===== config.mk =====
export PLATFORM = asap7
export DESIGN_NAME = dht11_reader
export DESIGN_NICKNAME = d
export VERILOG_FILES = /design/src/rtl/greenhouse_pkg.sv /design/src/rtl/us_tick.sv /design/src/rtl/dht11_reader.sv
export SDC_FILE = /design/constraint.sdc
export NUM_CORES = 1
export LEC_CHECK = 0
export ABC_AREA = 0
export BUFFER_PORTS_ARGS = -buffer_cell BUFx4_ASAP7_75t_R
export CAP_MARGIN = 15
export CORE_ASPECT_RATIO = 0.8
export CORE_UTILIZATION = 60
export CORNER = TC
export CTS_CLUSTER_SIZE = 25
export DETAILED_ROUTE_END_ITERATION = 10
export PLACE_DENSITY = 0.8
export SETUP_SLACK_MARGIN = 10.0
export SYNTH_ARGS = -nofsm -noshare
export SYNTH_HDL_FRONTEND = slang
export SYNTH_SLANG_ARGS = --single-unit

===== constraint.sdc =====
# times in ps, capacitances in fF
create_clock -name clk -period 695 [get_ports clk]
set_clock_uncertainty 20 [all_clocks]
set_input_delay 104.25 -clock clk [delete_from_list [all_inputs] [get_ports clk]]
set_output_delay 104.25 -clock clk [all_outputs]
set_load 2 [all_outputs]

===== src/rtl/greenhouse_pkg.sv =====
// Shared definitions for the greenhouse sensor front end: DHT11 reader
// state encoding, protocol timing constants and frame helper functions.
package greenhouse_pkg;

   typedef enum logic [2:0] {
      IDLE,
      START,
      REL,
      RSP_LO,
      RSP_HI,
      BIT_LO,
      BIT_HI,
      CHECK
   } dht_state_t;

   localparam int unsigned START_US   = 18_000;
   localparam int unsigned TIMEOUT_US = 100;
   localparam int unsigned BIT_ONE_US = 40;
   localparam int unsigned FRAME_BITS = 40;
   localparam logic [7:0]  HUM_MAX    = 8'd100;

   function automatic logic [7:0] clamp_hum(input logic [7:0] b);
      return (b > HUM_MAX) ? HUM_MAX : b;
   endfunction

   // B4 must equal the 8-bit wrapped sum of B0..B3
   function automatic logic frame_ok(input logic [39:0] f);
      logic [7:0] s;
      s = f[39:32] + f[31:24] + f[23:16] + f[15:8];
      return s == f[7:0];
   endfunction

endpackage


===== src/rtl/us_tick.sv =====
// One-clock pulse every microsecond, derived from CLK_HZ.
// Ports: clk, rst (async, active high), tick (1-cycle pulse per us).
module us_tick #(
   parameter int unsigned CLK_HZ = 50_000_000
) (
   input  logic clk,
   input  logic rst,
   output logic tick
);

   localparam int unsigned DIV =
      (CLK_HZ / 1_000_000 < 1) ? 1 : CLK_HZ / 1_000_000;
   localparam int unsigned CW = (DIV > 1) ? $clog2(DIV) : 1;

   logic [CW-1:0] cnt;

   assign tick = (cnt == CW'(DIV - 1));

   always_ff @(posedge clk or posedge rst) begin
      if (rst) begin
         cnt <= '0;
      end else if (tick) begin
         cnt <= '0;
      end else begin
         cnt <= cnt + 1'b1;
      end
   end

endmodule


===== src/rtl/dht11_reader.sv =====
// Periodically reads a DHT11 over its single-wire bus and publishes
// humidity (clamped to 100) and temperature from checksum-valid frames.
// Ports: clk, rst (async, active high), dht_in (raw line level),
//        dht_oe (1 = pull line low), humidity, temperature,
//        valid (1-cycle update pulse), error (last read failed).
module dht11_reader
   import greenhouse_pkg::*;
#(
   parameter int unsigned CLK_HZ  = 50_000_000,
   parameter int unsigned POLL_MS = 2000
) (
   input  logic       clk,
   input  logic       rst,
   input  logic       dht_in,
   output logic       dht_oe,
   output logic [7:0] humidity,
   output logic [7:0] temperature,
   output logic       valid,
   output logic       error
);

   localparam logic [31:0] POLL_LAST  = 32'(POLL_MS * 1000 - 1);
   localparam logic [31:0] START_LAST = 32'(START_US - 1);
   localparam logic [31:0] TMO        = 32'(TIMEOUT_US);
   localparam logic [31:0] ONE_W      = 32'(BIT_ONE_US);
   localparam logic [5:0]  LAST_BIT   = 6'(FRAME_BITS - 1);

   dht_state_t  state, nxt;
   logic        tick;
   logic [1:0]  sync;
   logic [1:0]  oe_q;
   logic        line;
   logic [31:0] us_cnt;
   logic [5:0]  bit_cnt;
   logic [39:0] data;
   logic        late;
   logic        fail;
   logic        shift;

   us_tick #(.CLK_HZ(CLK_HZ)) u_tick (
      .clk  (clk),
      .rst  (rst),
      .tick (tick)
   );

   assign line   = sync[1];
   assign dht_oe = (state == START);
   assign late   = tick && (us_cnt >= TMO);

   // oe_q tracks our own drive through the same two-flop delay as the
   // synchronizer, so the low we forced during START is not taken as
   // the sensor's response once we let go of the line.
   always_ff @(posedge clk or posedge rst) begin
      if (rst) begin
         sync <= 2'b11;
         oe_q <= 2'b00;
      end else begin
         sync <= {sync[0], dht_in};
         oe_q <= {oe_q[0], dht_oe};
      end
   end

   always_ff @(posedge clk or posedge rst) begin
      if (rst) begin
         state <= IDLE;
      end else begin
         state <= nxt;
      end
   end

   always_comb begin
      nxt   = state;
      fail  = 1'b0;
      shift = 1'b0;
      unique case (state)
         IDLE:
            if (tick && us_cnt >= POLL_LAST) nxt = START;
         START:
            if (tick && us_cnt >= START_LAST) nxt = REL;
         REL:
            if (!line && !oe_q[1]) nxt = RSP_LO;
            else if (late) fail = 1'b1;
         RSP_LO:
            if (line) nxt = RSP_HI;
            else if (late) fail = 1'b1;
         RSP_HI:
            if (!line) nxt = BIT_LO;
            else if (late) fail = 1'b1;
         BIT_LO:
            if (line) nxt = BIT_HI;
            else if (late) fail = 1'b1;
         BIT_HI:
            if (!line) begin
               shift = 1'b1;
               nxt   = (bit_cnt == LAST_BIT) ? CHECK : BIT_LO;
            end else if (late) begin
               fail = 1'b1;
            end
         CHECK:
            nxt = IDLE;
         default:
            nxt = IDLE;
      endcase
      if (fail) nxt = IDLE;
   end

   // us_cnt restarts on every state change, so it doubles as poll timer,
   // START width, timeout and high-width counter. It reads 0 on the first
   // high sample, so a count of 40 means more than 40 us high.
   always_ff @(posedge clk or posedge rst) begin
      if (rst) begin
         us_cnt      <= '0;
         bit_cnt     <= '0;
         data        <= '0;
         humidity    <= '0;
         temperature <= '0;
         valid       <= 1'b0;
         error       <= 1'b0;
      end else begin
         valid <= 1'b0;
         if (nxt != state) begin
            us_cnt <= '0;
         end else if (tick) begin
            us_cnt <= us_cnt + 1'b1;
         end
         if (state == START) begin
            bit_cnt <= '0;
            data    <= '0;
         end else if (shift) begin
            data    <= {data[38:0], us_cnt >= ONE_W};
            bit_cnt <= bit_cnt + 1'b1;
         end
         if (fail) error <= 1'b1;
         if (state == CHECK) begin
            if (frame_ok(data)) begin
               humidity    <= clamp_hum(data[39:32]);
               temperature <= data[23:16];
               error       <= 1'b0;
               valid       <= 1'b1;
            end else begin
               error <= 1'b1;
            end
         end
      end
   end

endmodule


==> metrics.md <==
| Metric | Value |
|---|---|
| Layout Nets | 734 |
| M3 Wirelength | 701 µm |
| First-pass GRT wire length | 2440 µm |
| Clk slew on worst S/H paths | 32 ps |
| Total of max-cap violations | 0 |
| Synth Flop Type | DFFASRHQNx1 |
| Final Cycle Share | 93.9% |
| CP endpoint kind | flip-flop |
| # resized after CTS | 0 |
| Top Usage Layer GRT | M2 |
| Most used cell, CP | FAx1 |
| Sequential area share after synthesis | 45.1% |
| Pwr/cell area | 2160 nW/µm² |
| Worst IR Drop VDD | 1.03 mV |
| Lkg Pwr | 83.7 nW |
| Largest family of logic cells by synthesized area | simple AND/OR/NAND/NOR gates |
| Total wire length | 1450 µm |
| Status | completed |
| Complex-gate fraction of the synthesized area | 15.7% |
| Worst EP required | 728 ps |
| CTS buffer count | 9 |
| Most frequent cells in the layout | DFFASRHQNx1 (108), TIEHIx1 (108), INVx1 (82) |
| Gr ovfl total | 0 |
| Vias after detailed routing | 5,788 |
| Post-Syn Instances | 608 |
| Bufs and invs on worst path | 1 |
| Hold/Removal Path Class | input port to flip-flop |
| Synthesis Warnings | 1 |
| Iteration-0 DRC count of the detailed router | 212 |
| # H-tree levels | 3 |
| Final core utilization | 67.2% |
| Highest clock rate | 1530 MHz |
| Setup Viol. Count Final | 0 |
| DP Wirelength | 1040 µm |
| Hold_buf cts | 0 |
| M4 WL post-DR | 148 µm |
| Critical-path top delay cell | FAx1 |
| Simple-gate area share of the yosys netlist | 21.4% |
| Worst-Skew Late Latency | 70 ps |
| Worst slew pin tran | 253 ps |
| Startpoint Class | flip-flop |
| Proportion of synthesized flip-flops having asynchronous set or reset | 100% |
| Yosys reg bits | 108 |
| Final slew viol count | 0 |
| Largest stage delay, worst path | 100 ps |
| Post-DR wirelength/cell | 1.81 µm |
| M3 usage | 17.3% |
| Multi-input logic area | 43.3 µm² |
| Vias in the first global route | 5,121 |
| Area delta synth->final | 9.73% |
| Post-synth design cell area | 90.7 µm² |
| Core area | 148 µm² |
| GRT Total Usage | 9.06% |
| Placer Congestion | 0.591 |
| Die ar. | 205 µm² |
| Share of cells above drive strength 1 | 25.1% |
| Die height | 13.0 µm |
| Total negative slack | 0 ps |
| First drt pass iteration count | 4 |
| XOR/XNOR Fraction of Synth Area | 7.07% |
| # IOs | 22 |
| Antenna fix cells | 0 |
| Worst relative slew slack | 20.9% |
| Adder and majority gate portion of the synthesized area | 3.58% |
| M4 usage | 2.30% |
| Final-layout fill cell count | 750 |
| Rows | 40 |
| Routing usage on M2 | 23.3% |
| FF+latch area | 40.9 µm² |
| Clock Tree Root | BUFx4 |
| M2 WL | 585 µm |
| Min cycle time layout | 652 ps |
| Antenna-violating nets left | 0 |
| Post-CTS Setup Bufs | 0 |
| Initial core utilization | 61.2% |
| Clock Sinks | 108 |
| Max FO, Critical Path | 17 |
| Unique masters post-synth | 42 |
| Hold Slack | 18.0 ps |
| Die span in x | 15.7 µm |
| Avg Inst Size Synth | 0.149 µm² |
| Largest net degree at the start of global routing | 74 |
| Delay-heaviest family, CP | adder cells |
| # port buffers | 20 |
| Setup CP Type | flip-flop to flip-flop |
| Clock buffer depth | 2 |
| CTS tree | built |
| Final Power | 0.215 mW |
| RSZ-0062 raised after global routing | false |
| Final hold viol count | 0 |
| Critical-path cell list | INVx1 -> FAx1 -> FAx1 -> NAND2x1 -> FAx1 -> MAJx2 -> AO221x1 -> NAND2x1 -> XNOR2x2 -> NAND3x1 -> OA21x2 |
| Arrival @ worst endpoint | 685 ps |
| Drt via density | 7.22 |
| DRC | 0 |
sequential cells by signal (all words and copies together) (netlist names):
register	count
data	40
sync	2
bit_cnt	6
us_cnt	32
state	3
valid	1
oe_q	2
error	1
humidity	7
temperature	8
u_tick.cnt	6
worst reg2reg max path, stage by stage, from the launching register on:
cell and delay (ps):
DFFASRHQNx1 74, INVx1 28, FAx1 64, FAx1 100, NAND2x1 40, FAx1 34, MAJx2 39, AO221x1 31
NAND2x1 15, XNOR2x2 56, NAND3x1 90, OA21x2 44
kinds of logic (layout without fill, tap and decap cells):
family,count (synthesis),after routing
AOI/OAI and AO/OA,117,117
xor gates and xnor gates,40,40
adders and majority gates,17,17
buffers and inverters,119,126
DFF,108,108
other,2,109
and+or+nand+nor,205,205
routing by layer:
metal,vias to the layer above,part of all wire [%]
M5,0,1.2
M1,2126,-
M4,22,10
M2,3318,40
M3,322,48
M7,-,0
M6,0,0
final timing paths:
check	cells after the start	startpoint	endpoint	slack, ps
max	11	data[17]	error	43
min in group asynchronous	2	rst	us_cnt[31]	57
max reg2reg	11	data[17]	error	43
min reg2reg	1	sync[0]	sync[1]	26
min	1	dht_in	sync[0]	18
max in group asynchronous	3	rst	data[4]	441
cells in the mapped netlist, types with 17 or more instances:
cell type / count / area share (%)
DFFASRHQNx1: 108 / 45
INVx1: 83 / 4.0
NAND2x1: 63 / 6.1
OA211x2: 38 / 4.9
BUFx2: 34 / 2.7
AND3x1: 29 / 2.8
AND4x1: 23 / 2.6
XNOR2x2: 23 / 4.1
AO21x1: 19 / 1.8
OAI21x1: 18 / 2.3
OR3x1: 18 / 1.7
XOR2x2: 17 / 3.0
where the power goes:
group / switching, mW / internal [mW]
combinational: 0.00817 / 0.000648
sequential: 0.000208 / 0.100
clock: 0.0654 / 0.0400
total: 0.0738 / 0.141
stage by stage:
step           cells  setup slack [ps]  instance area (µm²)
4_1_cts          802              44.8                 99.5
5_1_grt          802              19.7                 99.5
3_5_place_dp     786              49.0                 97.7
2_1_floorplan    715              91.6                 95.4
3_3_place_gp     786              63.1                 97.7
6_report         802              42.7                 99.5
cell type report:
class / instances / area share [%]
Clock inverter: 5 / 0.513
Tap cell: 80 / 2.34
Clock buffer: 11 / 1.33
Tie cell: 109 / 4.79
Timing Repair Buffer: 27 / 2.67
Inverter: 83 / 3.68
Multi-Input combinational cell: 379 / 43.5
Sequential cell: 108 / 41.1
No activity file was read; power rests on OpenSTA's default activity.
